**config.mk**
```make
export PLATFORM = ihp-sg13g2
export DESIGN_NAME = pong_engine
export DESIGN_NICKNAME = d
export VERILOG_FILES = /design/src/rtl/pong_engine.sv
export SDC_FILE = /design/constraint.sdc
export NUM_CORES = 1
export LEC_CHECK = 0
export ABC_CLOCK_PERIOD_IN_PS = 5560
export BUFFER_PORTS_ARGS = -buffer_cell sg13g2_buf_1
export CAP_MARGIN = 5
export CORE_MARGIN = 24
export CORE_UTILIZATION = 60
export CTS_CLUSTER_DIAMETER = 120
export DETAILED_ROUTE_END_ITERATION = 7
export PLACE_DENSITY = 0.78
export SLEW_MARGIN = 5
export SYNTH_ARGS = -nofsm -noshare
export SYNTH_HDL_FRONTEND = slang
export SYNTH_SLANG_ARGS = --single-unit
export TNS_END_PERCENT = 50
```
**constraint.sdc**
```tcl
create_clock -name clk -period 5.56 [get_ports clk]
set_clock_uncertainty 0.05 [all_clocks]
set_input_delay 0.834 -clock clk [delete_from_list [all_inputs] [get_ports clk]]
set_output_delay 0.834 -clock clk [all_outputs]
set_load 0.05 [all_outputs]
```
**src/rtl/pong_engine.sv**
```systemverilog
// pong_engine: two-paddle pong engine; ball, paddles, scores and serve/play/game-over
// sequencing advance once per rising edge of frame_start.
module pong_engine #(
  parameter int H_RES        = 640,
  parameter int V_RES        = 480,
  parameter int BALL_SIZE    = 8,
  parameter int PADDLE_W     = 8,
  parameter int PADDLE_H     = 64,
  parameter int BALL_SPEED   = 2,
  parameter int PADDLE_SPEED = 3,
  parameter int SERVE_FRAMES = 60,
  parameter int WIN_SCORE    = 9,
  parameter int SCORE_W      = 4
) (
  input  logic               clk,
  input  logic               reset_n,
  input  logic               frame_start,
  input  logic [1:0]         mode,
  input  logic [1:0]         btn_up,
  input  logic [1:0]         btn_down,
  input  logic               restart,
  output logic [9:0]         ball_x,
  output logic [9:0]         ball_y,
  output logic [9:0]         paddle_l_y,
  output logic [9:0]         paddle_r_y,
  output logic [SCORE_W-1:0] score_l,
  output logic [SCORE_W-1:0] score_r,
  output logic [1:0]         state,
  output logic               game_over
);
  typedef enum logic [1:0] {SERVE = 2'd0, PLAY = 2'd1, OVER = 2'd2} state_t;
  localparam logic signed [10:0] CX   = 11'(H_RES / 2);
  localparam logic signed [10:0] CY   = 11'(V_RES / 2);
  localparam logic signed [10:0] P0   = 11'((V_RES - PADDLE_H) / 2);
  localparam logic signed [10:0] PMAX = 11'(V_RES - PADDLE_H);
  localparam logic signed [10:0] YMAX = 11'(V_RES - BALL_SIZE);
  localparam logic signed [10:0] RLIM = 11'(H_RES - PADDLE_W - BALL_SIZE);
  localparam logic signed [10:0] LLIM = 11'(PADDLE_W);
  localparam logic signed [10:0] BSZ  = 11'(BALL_SIZE);
  localparam logic signed [10:0] PH   = 11'(PADDLE_H);
  localparam logic signed [10:0] BS   = 11'(BALL_SPEED);
  localparam logic signed [10:0] PS   = 11'(PADDLE_SPEED);
  localparam logic signed [10:0] AOFF = 11'(BALL_SIZE / 2 - PADDLE_H / 2);
  localparam logic [15:0]        SF   = 16'(SERVE_FRAMES);
  localparam logic [SCORE_W-1:0] WIN  = SCORE_W'(WIN_SCORE);
  state_t r_state, w_state;
  logic [1:0] r_sync;
  logic r_fs, r_go, r_dxn, r_dyn, w_dxn, w_dyn, w_tick, w_dyn_v, w_hit_l, w_hit_r;
  logic [15:0] r_cnt, w_cnt;
  logic signed [10:0] r_bx, r_by, r_pl, r_pr, w_bx, w_by, w_pl, w_pr;
  logic signed [10:0] w_nx, w_ny, w_y, w_pl_n, w_pr_n;
  logic [SCORE_W-1:0] r_sl, r_sr, w_sl, w_sr;
  function automatic logic signed [10:0] f_pad(input logic signed [10:0] py, by,
                                               input logic man, up, dn);
    logic signed [10:0] d, s, n;
    d = by + AOFF - py;
    s = man ? ((up && !dn) ? -PS : (dn && !up) ? PS : 11'sd0)
            : (d > PS ? PS : d < -PS ? -PS : d);
    n = py + s;
    return n < 11'sd0 ? 11'sd0 : n > PMAX ? PMAX : n;
  endfunction
  always_ff @(posedge clk or negedge reset_n)
    if (!reset_n) begin
      r_sync  <= '0;
      r_fs    <= 1'b0;
      r_state <= SERVE;
      r_go    <= 1'b0;
      r_cnt   <= SF;
      r_bx    <= CX;
      r_by    <= CY;
      r_pl    <= P0;
      r_pr    <= P0;
      r_dxn   <= 1'b0;
      r_dyn   <= 1'b0;
      r_sl    <= '0;
      r_sr    <= '0;
    end else begin
      r_sync  <= {r_sync[0], 1'b1};
      r_fs    <= frame_start;
      r_state <= w_state;
      r_go    <= w_state == OVER;
      r_cnt   <= w_cnt;
      r_bx    <= w_bx;
      r_by    <= w_by;
      r_pl    <= w_pl;
      r_pr    <= w_pr;
      r_dxn   <= w_dxn;
      r_dyn   <= w_dyn;
      r_sl    <= w_sl;
      r_sr    <= w_sr;
    end
  // ticks are ignored until the synchronised reset release has propagated
  always_comb begin
    w_tick  = frame_start && !r_fs && r_sync[1];
    w_state = r_state;
    w_cnt   = r_cnt;
    w_bx    = r_bx;
    w_by    = r_by;
    w_pl    = r_pl;
    w_pr    = r_pr;
    w_dxn   = r_dxn;
    w_dyn   = r_dyn;
    w_sl    = r_sl;
    w_sr    = r_sr;
    w_pl_n  = f_pad(r_pl, r_by, mode[0], btn_up[0], btn_down[0]);
    w_pr_n  = f_pad(r_pr, r_by, mode[1], btn_up[1], btn_down[1]);
    w_ny    = r_dyn ? r_by - BS : r_by + BS;
    w_nx    = r_dxn ? r_bx - BS : r_bx + BS;
    w_y     = w_ny >= YMAX ? YMAX : w_ny <= 11'sd0 ? 11'sd0 : w_ny;
    w_dyn_v = w_ny >= YMAX ? 1'b1 : w_ny <= 11'sd0 ? 1'b0 : r_dyn;
    w_hit_l = (w_ny + BSZ > w_pl_n) && (w_ny < w_pl_n + PH);
    w_hit_r = (w_ny + BSZ > w_pr_n) && (w_ny < w_pr_n + PH);
    if (w_tick) begin
      if (r_state == SERVE) begin
        w_pl    = w_pl_n;
        w_pr    = w_pr_n;
        w_cnt   = r_cnt == 16'd0 ? 16'd0 : r_cnt - 16'd1;
        w_state = r_cnt <= 16'd1 ? PLAY : SERVE;
      end else if (r_state == PLAY) begin
        w_pl  = w_pl_n;
        w_pr  = w_pr_n;
        w_by  = w_y;
        w_dyn = w_dyn_v;
        w_bx  = w_nx;
        if (!r_dxn && w_nx >= RLIM) begin
          w_bx  = w_hit_r ? RLIM : CX;
          w_dxn = w_hit_r;
          w_by  = w_hit_r ? w_y : CY;
          w_sl  = w_hit_r ? r_sl : r_sl + SCORE_W'(1);
        end else if (r_dxn && w_nx <= LLIM) begin
          w_bx  = w_hit_l ? LLIM : CX;
          w_dxn = !w_hit_l;
          w_by  = w_hit_l ? w_y : CY;
          w_sr  = w_hit_l ? r_sr : r_sr + SCORE_W'(1);
        end
        if (w_sl != r_sl || w_sr != r_sr) begin
          w_cnt   = SF;
          w_state = (w_sl == WIN || w_sr == WIN) ? OVER : SERVE;
        end
      end else if (restart) begin
        w_sl    = '0;
        w_sr    = '0;
        w_cnt   = SF;
        w_state = SERVE;
      end
    end
  end
  assign ball_x     = r_bx[9:0];
  assign ball_y     = r_by[9:0];
  assign paddle_l_y = r_pl[9:0];
  assign paddle_r_y = r_pr[9:0];
  assign score_l    = r_sl;
  assign score_r    = r_sr;
  assign state      = r_state;
  assign game_over  = r_go;
endmodule
```
After elaboration in Yosys (flattened, before gate mapping). Cells that the tools add are included.

Flip-flop bits (word level): 76. Bits of input ports: 10. Output and inout port bits: 51. Word-level logic and storage cells: 145.

Add/subtract/negate cells: 15. Order comparisons: 17. Eq/ne operators: 7. Mux-type cells: 60. Bitwise logic cells: 1. Reduce and logical (&&, ||, !) cells: 32.

Operator list (count): 2-to-1 mux 11 bit (26); 2-to-1 mux 16 bit (5); 2-to-1 mux 4 bit (14); adder 11 bit (2); adder 11 x 3 -> 11 bit (second input constant) (2); adder 11 x 8 -> 11 bit (second input constant) (2); > comparator 11 x 10 -> 1 bit (second input constant) (2); > comparator 11 bit (2); > comparator 11 x 3 -> 1 bit (second input constant) (2); < comparator 11 x 1 -> 1 bit (second input constant) (2); < comparator 11 bit (2); < comparator 11 x 3 -> 1 bit (second input constant) (2); subtractor 11 bit (2); subtractor 11 x 3 -> 11 bit (second input constant) (2); <= comparator 16 x 1 -> 1 bit (second input constant) (1); zero test 16 bit (1); 2-to-1 mux 2 bit (8); subtractor 16 x 1 -> 16 bit (second input constant) (1); adder 11 x 5 -> 11 bit (second input constant) (1); adder 11 x 6 -> 11 bit (second input constant) (1); greater-or-equal comparator 11 x 10 -> 1 bit (second input constant) (1); greater-or-equal comparator 11 bit (second input constant) (1); <= comparator 11 x 1 -> 1 bit (second input constant) (1); <= comparator 11 x 5 -> 1 bit (second input constant) (1); other kinds (19) (48).

Longest topological paths before layout. Gate-level depths: netlist of run 1.

Depth in word-level cells: 27. Mapped depth: 34. Gate-level depth less buffers: 21.

Least setup slack after synthesis of run 1. OpenSTA, ideal clock, no wires.

Path type: reg2reg. From: register r_by[2]. To: register r_cnt[11]. Library setup time: 0.127 ns. Data arrival time: 3.926 ns. Required time: 5.383 ns. Slack: 1.458 ns. Cell stages (with the launch flop): 32. Path buffers: 10. Clock period less this slack: 4.102 ns. Cell sequence: dfrbpq_1 -> buf_8 -> nand3b_1 -> buf_4 -> and2_1 -> buf_2 -> xnor2_1 -> buf_2 -> or3_1 -> o21ai_1 -> nand4_1 -> a221oi_1 -> a22oi_1 -> buf_4 -> o21ai_1 -> a21oi_2 -> or2_1 -> buf_4 -> a221oi_1 -> buf_2 -> nand4_1 -> a21oi_1 -> mux2_1 -> a221oi_1 -> a221oi_1 -> nor4_2 -> nand4_1 -> buf_4 -> and2_1 -> buf_4 -> buf_8 -> a22oi_1.

Word-level cells in the longest chain between the ends: 23. Elaborated cells on any way between the ends: 51. Those cells by class: 10 x add/sub; 12 x order compare; 3 x eq/ne; 22 x mux; 4 x reduce/logical.

RTL lines: start, declared (RTL line 50) `logic signed [10:0] r_bx, r_by, r_pl, r_pr, w_bx, w_by, w_pl, w_pr;`; start signal, assigned (RTL line 84) `r_by <= w_by;`; adder 11 x 6 -> 11 bit (RTL line 56) `d = by + AOFF - py;`; subtractor 11 bit (RTL line 56); < comparator 11 x 3 -> 1 bit (RTL line 58) `: (d > PS ? PS : d < -PS ? -PS : d);`; 2-to-1 mux 11 bit (2 in series) (RTL line 58); 2-to-1 mux 11 bit (RTL line 57) `s = man ? ((up && !dn) ? -PS : (dn && !up) ? PS : 11'sd0)`; adder 11 bit (RTL line 59) `n = py + s;`; > comparator 11 x 10 -> 1 bit (RTL line 60) `return n < 11'sd0 ? 11'sd0 : n > PMAX ? PMAX : n;`; 2-to-1 mux 11 bit (2 in series) (RTL line 60); (+5 left out); 2-to-1 mux 4 bit (RTL line 125) `if (!r_dxn && w_nx >= RLIM) begin`; 2-to-1 mux 4 bit (RTL line 119) `end else if (r_state == PLAY) begin`; 2-to-1 mux 4 bit (RTL line 114) `if (r_state == SERVE) begin`; 2-to-1 mux 4 bit (RTL line 113) `if (w_tick) begin`; != test 4 bit (RTL line 136) `if (w_sl != r_sl || w_sr != r_sr) begin`; logical OR 1 bit * (RTL line 136); != test 3 x 2 -> 1 bit (no source line) *; AND reduction 3 bit (no source line) *; end signal, assigned (RTL line 82) `r_cnt <= w_cnt;`; end, declared (RTL line 49) `logic [15:0] r_cnt, w_cnt;`.

Every way passes the cells marked *; elsewhere a longest branch is shown, timed or not. The select of a mux whose other input is x is not followed. A chain may end at the register's enable or synchronous reset.

Worst setup path in the final report of run 1.
From: register r_by[0]. To: register r_cnt[12].

The elaborated chain is that of the path after synthesis.

==> results of run 1 <==
==> layout make-up <==
| type | count | share of cell area (%) |
|---|---|---|
| sequential | 69 | 19.7 |
| multi-input combinational | 1122 | 65.7 |
| timing repair buffer | 171 | 7.30 |
| tie | 5 | 0.212 |
| clock buffer | 17 | 4.38 |
| inverter | 72 | 2.29 |
| clock inverter | 11 | 0.350 |
==> cells in the final DEF (no fill, tap or decap), types with 3 or more instances in the layout <==
| cell type | netlist | routed |
|---|---|---|
| nor2b_1 | 22 | 22 |
| buf_1 | 81 | 166 |
| or3_1 | 12 | 12 |
| mux2_1 | 13 | 13 |
| a221oi_1 | 59 | 59 |
| or4_1 | 9 | 9 |
| nand2_1 | 132 | 132 |
| xnor2_1 | 57 | 57 |
| dfrbpq_1 | 69 | 69 |
| nand3_1 | 56 | 56 |
| xor2_1 | 12 | 12 |
| nor2_2 | 3 | 3 |
| a21o_1 | 48 | 48 |
| or2_1 | 21 | 21 |
| nor3_1 | 62 | 62 |
| and4_1 | 18 | 18 |
| and3_1 | 17 | 17 |
| a22oi_1 | 32 | 32 |
| tielo | 1 | 4 |
| o21ai_1 | 149 | 149 |
| nor4_2 | 3 | 3 |
| a21oi_1 | 112 | 112 |
| a21oi_2 | 9 | 9 |
| nor4_1 | 21 | 21 |
| and2_1 | 46 | 46 |
| nand4_1 | 26 | 26 |
| nor2_1 | 123 | 123 |
| buf_16 | 0 | 16 |
| nand2_2 | 3 | 3 |
| inv_1 | 72 | 83 |
| nand3b_1 | 14 | 14 |
| buf_2 | 34 | 5 |
| nand2b_1 | 42 | 42 |
==> cell usage after synthesis, types with 7 or more instances <==
library cell | count | area [um2]
a21o_1 | 48 | 610
nand3_1 | 56 | 508
and3_1 | 17 | 216
xor2_1 | 12 | 174
nand3b_1 | 14 | 178
a221oi_1 | 59 | 856
dfrbpq_1 | 69 | 3380
nor4_1 | 21 | 229
nand4_1 | 26 | 283
or4_1 | 9 | 131
nor3_1 | 62 | 562
a21oi_1 | 112 | 1020
and4_1 | 18 | 261
xnor2_1 | 57 | 827
buf_1 | 81 | 588
buf_4 | 22 | 319
or3_1 | 12 | 152
nor2b_1 | 22 | 200
nand2b_1 | 42 | 381
and2_1 | 46 | 417
buf_8 | 7 | 165
mux2_1 | 13 | 236
a22oi_1 | 32 | 347
nand2_1 | 132 | 958
nor2_1 | 123 | 893
buf_2 | 34 | 308
or2_1 | 21 | 191
a21oi_2 | 9 | 131
o21ai_1 | 149 | 1350
inv_1 | 72 | 392
==> power by group through the flow <==
| stage | Sequential (mW) | Combinational, mW | Clock [mW] |
|---|---|---|---|
| 3_3_place_gp | 0.810 | 1.50 | 0 |
| 5_1_grt | 0.811 | 1.73 | 0.658 |
| 2_1_floorplan | 0.832 | 1.23 | 0 |
| 4_1_cts | 0.804 | 1.54 | 0.636 |
| 3_5_place_dp | 0.809 | 1.53 | 0 |
| 6_report | 0.806 | 1.58 | 0.632 |
==> sequential cells by signal, summed over array words and instances, names as in the netlist, 4 cells and up <==
| signal | flops |
|---|---|
| r_pr | 9 |
| r_by | 9 |
| score_l | 4 |
| r_pl | 9 |
| r_cnt | 16 |
| r_bx | 10 |
| score_r | 4 |
==> worst max path at each step <==
stage / end / cells past startpoint
floorplan: r_cnt[11] / 31
detailed placement: r_cnt[12] / 24
global route: r_cnt[11] / 27
global placement: r_cnt[13] / 25
finish: r_cnt[12] / 26
CTS: r_cnt[12] / 24
==> cell families after synthesis <==
family                 after synthesis  synth area share, %
flip-flops                          69                 20.6
multiplexers                        13                 1.44
AO/OA/AOI/OAI                      409                 26.3
XOR/XNOR                            69                 6.10
other                                2               0.0884
AND/OR/NAND/NOR                    631                 34.7
buffers and inverters              216                 10.8
==> repair_timing <==
action,4_1_cts,5_1_grt
endpoints found under the setup margin,0,19
gates resized for setup,0,0
setup buffers,0,13
==> through the flow <==
stage                     worst slack, ns  hold WS [ns]  area, um2
after CTS                           0.179         0.144      17000
after global routing               0.0344         0.150      17100
after detailed placement            0.220         0.134      16200
final                               0.353         0.144      17100
after global placement              0.359         0.134      16200
after floorplan                      1.46         0.134      16400
==> metal layers <==
| layer | up-vias | wire, um |
|---|---|---|
| Metal5 | - | 60 |
| Metal4 | 9 | 2890 |
| Metal3 | 510 | 17300 |
| Metal2 | 4769 | 18400 |
| Metal1 | 5105 | - |
==> impl_metrics.env, run 1 <==
export IMPL_outcome="finished, violations left"
export IMPL_violations="fanout limit"
export IMPL_synthDistinctLibCells=36
export IMPL_dp_cells=1426
export IMPL_criticalPathCategory="flip-flop to flip-flop"
export IMPL_die_h_um=213
export IMPL_rr_worst_depth=26
export IMPL_timing_final_hold_violations=0
export IMPL_firstDrtPassIters=5
export IMPL_numCtsBuffers=17
export IMPL_crit_fanout=8
export IMPL_crit_start="r_by[0]"
export IMPL_switching_share_pct=42.4
export IMPL_cts_root_buf="buf_8"
export IMPL_finalSetupTns_ns=0
export IMPL_slew_violations=0
export IMPL_rrSetupSlack_ns=0.35
export IMPL_finalSetupViolCount=0
export IMPL_worstSetupStartpointType="flip-flop"
export IMPL_seq_area_frac_synth_pct=20.6
export IMPL_max_cap_violations=0
export IMPL_cts_sinks=69
export IMPL_tap_cells=0
export IMPL_row_count=43
export IMPL_cp_buffers_inverters=5
export IMPL_arrival_ns=5.32
export IMPL_wl_per_cell_um=26.3
export IMPL_cpMostUsedCell="a221oi_1"
export IMPL_metal2_usage_pct=27.3
export IMPL_multi_input_area_um2=11300
export IMPL_utilization_pct=63.8
export IMPL_p_per_area_nw_per_um2=176
export IMPL_slowest_stage="a221oi_1"
export IMPL_slew_headroom_pct=79.1
export IMPL_cts_htree_levels=4
export IMPL_routabilityCongestion=0.507
export IMPL_instances_no_fill=1467
export IMPL_period_share_pct=93.7
export IMPL_power_switching_mw=1.28
export IMPL_hold_buffers=0
export IMPL_yosys_warnings=1
export IMPL_tightest_slew_ns=0.523
export IMPL_combPwrFrac_pct=52.4
export IMPL_clk_pin_slew_ns=0.03
export IMPL_ff_latch_area_um2=3380
export IMPL_portBuffers=56
export IMPL_grt_pass1_wl_um=61000
export IMPL_fillers=1529
export IMPL_cts_tree="done"
export IMPL_leakage_nw=673
export IMPL_routed_via_density=7.08
export IMPL_first_global_vias=9850
export IMPL_slowest_delay_ns=0.37
export IMPL_ios=61
export IMPL_chipWidth_um=213
export IMPL_worstPathRequired_ns=5.67
export IMPL_hold_class="flip-flop to flip-flop"
export IMPL_antennaDiodeCount=0
export IMPL_drv_fanout=1
export IMPL_ys_ff_latch=69
export IMPL_metal4_usage_pct=0.332
export IMPL_cts_path_max_buffers=2
export IMPL_drtIter0Drc=879
export IMPL_drt_wl_total_um=38700
export IMPL_grt_ovfl_total=0
export IMPL_reg2reg_from="r_by[0]"
export IMPL_drive_above_1_share_pct=2.79
export IMPL_r2r_end="r_cnt[12]"
export IMPL_busiest_layer="Metal2"
export IMPL_initial_core_util_pct=61.2
export IMPL_grt_start_max_net_pins=17
export IMPL_dieArea_um2=45600
export IMPL_max_freq_mhz=192
export IMPL_dp_hpwl_um=30300
export IMPL_seq_power_share_pct=26.7
export IMPL_clock_power_share_pct=20.9
export IMPL_grt_usage_pct=11.1
export IMPL_rsz0062_at_grt="no"
export IMPL_clk_latency_ns=0.30
export IMPL_hold_path_startpoint="r_sync[0]"
export IMPL_grtUsagemetal3_pct=17.8
export IMPL_irDropWorstVdd_mv=3.38
export IMPL_avgSynthCellArea_um2=11.7
export IMPL_vias=10400
export IMPL_hold_depth=0
export IMPL_syn_area_um2=16400
export IMPL_synthCells=1409
export IMPL_power_internal_mw=1.74
export IMPL_crit_path_end_kind="flip-flop"
export IMPL_ant_nets=0
export IMPL_syn_to_final_growth_pct=4.26
export IMPL_final_nets=1468
export IMPL_drc_errors=0
export IMPL_synth_flop_cell="dfrbpq_1"
export IMPL_whs_endpoint="r_sync[1]"
export IMPL_antenna_found_initial=0
export IMPL_coreArea_um2=26800
export IMPL_cp_top_family="compound AO/OA/AOI/OAI gates"
export IMPL_finalCriticalPeriod_ns=5.21
export IMPL_finalPower_mw=3.02
Note: power is estimated with default switching activity, not from simulation.
==> run 2, diff against run 1 <==
--- a/config.mk
+++ b/config.mk
@@ -8,11 +8,11 @@
 export ABC_CLOCK_PERIOD_IN_PS = 5560
 export BUFFER_PORTS_ARGS = -buffer_cell sg13g2_buf_1
 export CAP_MARGIN = 5
-export CORE_MARGIN = 24
 export CORE_UTILIZATION = 60
 export CTS_CLUSTER_DIAMETER = 120
 export DETAILED_ROUTE_END_ITERATION = 7
 export PLACE_DENSITY = 0.78
+export RECOVER_POWER = 50
 export SLEW_MARGIN = 5
 export SYNTH_ARGS = -nofsm -noshare
 export SYNTH_HDL_FRONTEND = slang
==> impl_metrics.env, run 2 (same netlist as run 1, synthesis figures left out) <==
export IMPL_tightest_slew_ns=0.484
export IMPL_numCtsBuffers=17
export IMPL_routed_via_density=7.21
export IMPL_cts_sinks=69
export IMPL_reg2reg_from="r_by[2]"
export IMPL_busiest_layer="Metal2"
export IMPL_dp_hpwl_um=30500
export IMPL_first_global_vias=9792
export IMPL_period_share_pct=92.8
export IMPL_utilization_pct=63.7
export IMPL_holdWs_ns=0.141
export IMPL_slew_violations=0
export IMPL_cts_htree_levels=4
export IMPL_grt_usage_pct=12.6
export IMPL_arrival_ns=5.28
export IMPL_syn_to_final_growth_pct=4.11
export IMPL_drc_errors=0
export IMPL_antenna_found_initial=0
export IMPL_crit_fanout=8
export IMPL_coreArea_um2=26800
export IMPL_rr_worst_depth=27
export IMPL_finalCriticalPeriod_ns=5.16
export IMPL_final_nets=1465
export IMPL_whs_endpoint="r_sync[1]"
export IMPL_tap_cells=0
export IMPL_finalPower_mw=3.02
export IMPL_drv_fanout=1
export IMPL_initial_core_util_pct=61.2
export IMPL_clk_pin_slew_ns=0.03
export IMPL_timing_final_hold_violations=0
export IMPL_routabilityCongestion=0.527
export IMPL_metal4_usage_pct=0.410
export IMPL_metal2_usage_pct=31.4
export IMPL_slew_headroom_pct=80.7
export IMPL_hold_path_startpoint="r_sync[0]"
export IMPL_dieArea_um2=40200
export IMPL_irDropWorstVdd_mv=3.24
export IMPL_final_common_cell="buf_1"
export IMPL_grt_start_max_net_pins=17
export IMPL_grtUsagemetal3_pct=19.9
export IMPL_grt_pass1_wl_um=61000
export IMPL_cts_path_max_buffers=2
export IMPL_drive_above_1_share_pct=2.66
export IMPL_clk_latency_ns=0.30
export IMPL_row_count=43
export IMPL_wl_per_cell_um=26.3
export IMPL_vias=10600
export IMPL_hold_buffers=0
export IMPL_drt_wl_total_um=38600
export IMPL_finalSetupTns_ns=0
export IMPL_antennaDiodeCount=0
export IMPL_ant_nets=0
export IMPL_outcome="finished, violations left"
export IMPL_grt_ovfl_total=0
export IMPL_portBuffers=56
export IMPL_rsz0062_at_grt="no"
export IMPL_worstSetupStartpointType="flip-flop"
export IMPL_criticalPathCategory="flip-flop to flip-flop"
export IMPL_drtIter0Drc=854
export IMPL_hold_class="flip-flop to flip-flop"
export IMPL_reg_top3="r_cnt (16), r_bx (10)"
export IMPL_instances_no_fill=1464
export IMPL_fillers=1511
export IMPL_cts_tree="done"
export IMPL_finalSetupViolCount=0
export IMPL_cts_root_buf="buf_8"
export IMPL_r2r_end="r_cnt[4]"
export IMPL_max_freq_mhz=194
export IMPL_worstPathRequired_ns=5.68
export IMPL_leakage_nw=681
export IMPL_ios=61
export IMPL_chipWidth_um=200
export IMPL_p_per_area_nw_per_um2=177
export IMPL_violations="fanout limit"
export IMPL_dp_cells=1427
export IMPL_top_register="r_cnt"
export IMPL_rrSetupSlack_ns=0.40
export IMPL_max_cap_violations=0
export IMPL_largest_register_ffs=16
export IMPL_hold_depth=0
export IMPL_crit_path_end_kind="flip-flop"
export IMPL_final_cell_mix="165 x buf_1, 149 x o21ai_1, 132 x nand2_1"
export IMPL_firstDrtPassIters=5
export IMPL_die_h_um=200
run 2: power breakdown:
group	internal, mW	switching, mW
sequential	0.745	0.0583
combinational	0.555	1.03
clock	0.436	0.192
run 2: worst max-delay path, cell delays in order, from the launching register on:
cell      delay (ns)
dfrbpq_1        0.27
buf_1           0.18
buf_1           0.16
nand4_1         0.16
a21o_1          0.23
a221oi_1        0.25
buf_1           0.14
a22oi_1         0.15
o21ai_1         0.08
nand3_1         0.20
o21ai_1         0.22
nand3_1         0.15
a221oi_1        0.44
or4_1           0.29
nand3_1         0.12
a21oi_1         0.15
a21o_1          0.23
buf_1           0.17
o21ai_1         0.10
o21ai_1         0.15
a21o_1          0.15
a221oi_1        0.16
nand4_1         0.10
buf_1           0.15
and2_1          0.14
buf_1           0.19
buf_2           0.18
a21oi_1         0.08
run 2: layout make-up:
class / instances / area [um2] / area share, %
clock inverters: 11 / 59.9 / 0.350
flip-flops and latches: 69 / 3380 / 19.8
tie cells: 5 / 36.3 / 0.212
inverters: 72 / 392 / 2.29
repair buffers: 168 / 1220 / 7.16
clock buffers: 17 / 749 / 4.38
multi-input cells: 1122 / 11300 / 65.8
run 2: how the worst max path moves through the flow:
stage	start	endpoint	slack [ns]	cells after the start
after floorplan	r_by[2]	r_cnt[11]	1.46	31
after global placement	r_by[1]	r_cnt[8]	0.50	25
after detailed placement	r_by[1]	r_cnt[7]	0.25	26
after CTS	r_by[1]	r_cnt[7]	0.23	26
after global routing	r_by[2]	r_cnt[4]	0.04	29
final	r_by[2]	r_cnt[4]	0.40	27
run 2: through the flow:
stage                     instance area, um2  setup slack, ns
after floorplan                        16400             1.46
after global placement                 16200            0.498
after detailed placement               16200            0.250
after CTS                              17000            0.227
after global routing                   17100           0.0382
final                                  17100            0.399
run 2: repair_timing:
| item | 4_1_cts | 5_1_grt |
|---|---|---|
| resized for setup | 0 | 1 |
| setup buffers | 0 | 9 |
| setup endpoints to repair | 0 | 20 |
run 2: metal layers:
layer	wire length, um	vias to the layer above
Metal1	-	5101
Metal4	3080	12
Metal2	18300	4855
Metal3	17100	593
Metal5	61	-
==> run 3, diff against run 2 <==
--- a/config.mk
+++ b/config.mk
@@ -7,11 +7,10 @@
 export LEC_CHECK = 0
 export ABC_CLOCK_PERIOD_IN_PS = 5560
 export BUFFER_PORTS_ARGS = -buffer_cell sg13g2_buf_1
-export CAP_MARGIN = 5
-export CORE_UTILIZATION = 60
+export CORE_UTILIZATION = 55
 export CTS_CLUSTER_DIAMETER = 120
 export DETAILED_ROUTE_END_ITERATION = 7
-export PLACE_DENSITY = 0.78
+export PLACE_DENSITY = 0.72
 export RECOVER_POWER = 50
 export SLEW_MARGIN = 5
 export SYNTH_ARGS = -nofsm -noshare
==> impl_metrics.env, run 3 (same netlist as run 1, synthesis figures left out) <==
export IMPL_cts_path_max_buffers=2
export IMPL_route_layer_metal2_wl_um=18700
export IMPL_row_count=45
export IMPL_whs_endpoint="r_sync[1]"
export IMPL_hold_class="flip-flop to flip-flop"
export IMPL_grt_usage_pct=12.0
export IMPL_finalCriticalPeriod_ns=5.00
export IMPL_top_register="r_cnt"
export IMPL_initial_core_util_pct=56.0
export IMPL_grt_start_max_net_pins=17
export IMPL_routed_via_density=7.06
export IMPL_portBuffers=56
export IMPL_final_nets=1456
export IMPL_switching_share_pct=42.3
export IMPL_highest_layer="Metal5"
export IMPL_dieArea_um2=43200
export IMPL_cts_resized_gates=0
export IMPL_drtIter0Drc=723
export IMPL_slowest_stage="a221oi_1"
export IMPL_rr_worst_depth=26
export IMPL_setup_slack_ns=0.562
export IMPL_p_per_area_nw_per_um2=177
export IMPL_max_freq_mhz=200
export IMPL_cp_top_family="compound AO/OA/AOI/OAI gates"
export IMPL_antenna_found_initial=0
export IMPL_drc_errors=0
export IMPL_wl_per_cell_um=26.6
export IMPL_crit_fanout=8
export IMPL_irDropWorstVdd_mv=3.57
export IMPL_reg2reg_from="r_by[4]"
export IMPL_first_global_vias=9785
export IMPL_reg_top3="r_cnt (16), r_bx (10)"
export IMPL_coreArea_um2=29300
export IMPL_dp_cells=1427
export IMPL_combPwrFrac_pct=52.3
export IMPL_multi_input_area_um2=11300
export IMPL_ios=61
export IMPL_seq_power_share_pct=26.8
export IMPL_dp_slack_ns=0.694
export IMPL_r2r_end="r_cnt[8]"
export IMPL_power_switching_mw=1.27
export IMPL_cts_sinks=69
export IMPL_period_share_pct=89.9
export IMPL_hold_path_startpoint="r_sync[0]"
export IMPL_dp_hpwl_um=30800
export IMPL_utilization_pct=58.1
export IMPL_firstDrtPassIters=5
export IMPL_tightest_slew_ns=0.514
export IMPL_finalSetupTns_ns=0
export IMPL_post_cts_setup_buffers=0
export IMPL_drv_fanout=1
export IMPL_slew_violations=0
export IMPL_hold_depth=0
export IMPL_dr_wl_metal4_um=2040
export IMPL_cts_root_buf="buf_8"
export IMPL_finalSetupViolCount=0
export IMPL_drive_above_1_share_pct=2.54
export IMPL_clk_pin_slew_ns=0.03
export IMPL_grt_ovfl_total=0
export IMPL_rsz0062_at_grt="no"
export IMPL_dr_wl_metal3_um=18000
export IMPL_max_cap_violations=0
export IMPL_fin_area_um2=17000
export IMPL_hold_buffers=0
export IMPL_cts_tree="done"
export IMPL_numCtsBuffers=17
export IMPL_antennaDiodeCount=0
export IMPL_power_internal_mw=1.73
export IMPL_crit_path_end_kind="flip-flop"
export IMPL_worstPathRequired_ns=5.67
export IMPL_ant_nets=0
export IMPL_rrSetupSlack_ns=0.56
export IMPL_fillers=1713
export IMPL_syn_to_final_growth_pct=3.69
export IMPL_final_common_cell="buf_1"
export IMPL_chipWidth_um=208
export IMPL_die_h_um=208
export IMPL_place_area_um2=16200
export IMPL_violations="fanout limit"
export IMPL_worstSetupStartpointType="flip-flop"
export IMPL_cp_buffers_inverters=5
export IMPL_timing_final_hold_violations=0
export IMPL_largest_register_ffs=16
export IMPL_clock_power_share_pct=20.8
export IMPL_outcome="finished, violations left"
export IMPL_leakage_nw=834
export IMPL_vias=10300
export IMPL_slowest_delay_ns=0.47
export IMPL_cpMostUsedCell="buf_1"
export IMPL_grt_pass1_wl_um=61700
export IMPL_cts_htree_levels=4
export IMPL_crit_start="r_by[4]"
export IMPL_final_cell_mix="158 x buf_1, 149 x o21ai_1, 132 x nand2_1"
export IMPL_slew_headroom_pct=79.5
export IMPL_clk_latency_ns=0.30
export IMPL_criticalPathCategory="flip-flop to flip-flop"
export IMPL_instances_no_fill=1455
export IMPL_drt_wl_total_um=38700
export IMPL_arrival_ns=5.11
export IMPL_tap_cells=0
export IMPL_ff_latch_area_um2=3380
export IMPL_routabilityCongestion=0.520
## run 3: changes by cell type in the layout (fill, tap and decap cells not counted), sizes merged
cell,change
buf,-9
## run 3: power by group through the flow
stage	sequential (mW)	clock, mW	combinational [mW]
4_1_cts	0.806	0.633	1.54
3_5_place_dp	0.811	0	1.53
3_3_place_gp	0.812	0	1.52
2_1_floorplan	0.832	0	1.23
6_report	0.807	0.626	1.57
5_1_grt	0.815	0.656	1.71
## run 3: worst register-to-register path: cells and delay by family (launching register included)
family                    cells  stage delay, ns
xor gates and xnor gates      1            0.27
and+or+nand+nor               9            1.46
AOI/OAI and AO/OA            10            1.74
buffers and inverters         5            0.85
muxes                         1            0.24
DFF                           1            0.26
## run 3: per-layer routing
metal / GRT usage, % / vias to the layer above
Metal5: 0 / -
Metal4: 0.226 / 4
Metal3: 19.7 / 393
Metal2: 28.8 / 4792
Metal1: - / 5079
## run 3: metrics by stage
stage	power, mW	hold slack, ns
finish	3.01	0.145
detailed placement	2.34	0.140
global placement	2.33	0.140
floorplan	2.06	0.134
global route	3.18	0.153
CTS	2.98	0.147
## run 3: worst max-delay path by stage
stage                           end  slack [ns]  depth (start not counted)
after floorplan           r_cnt[11]        1.46                         31
after global placement     r_cnt[8]        0.71                         26
after detailed placement   r_cnt[3]        0.69                         26
after CTS                  r_cnt[9]        0.67                         26
after global routing       r_cnt[5]        0.09                         24
final                      r_cnt[8]        0.56                         26
## run 3: area by class of cell
cell class              count  area share, %
multi-input cells        1122           66.1
flip-flops and latches     69           19.9
repair buffers            159           6.79
clock buffers              17           4.40
inverters                  72           2.30
clock inverters            11          0.352
tie cells                   5          0.213
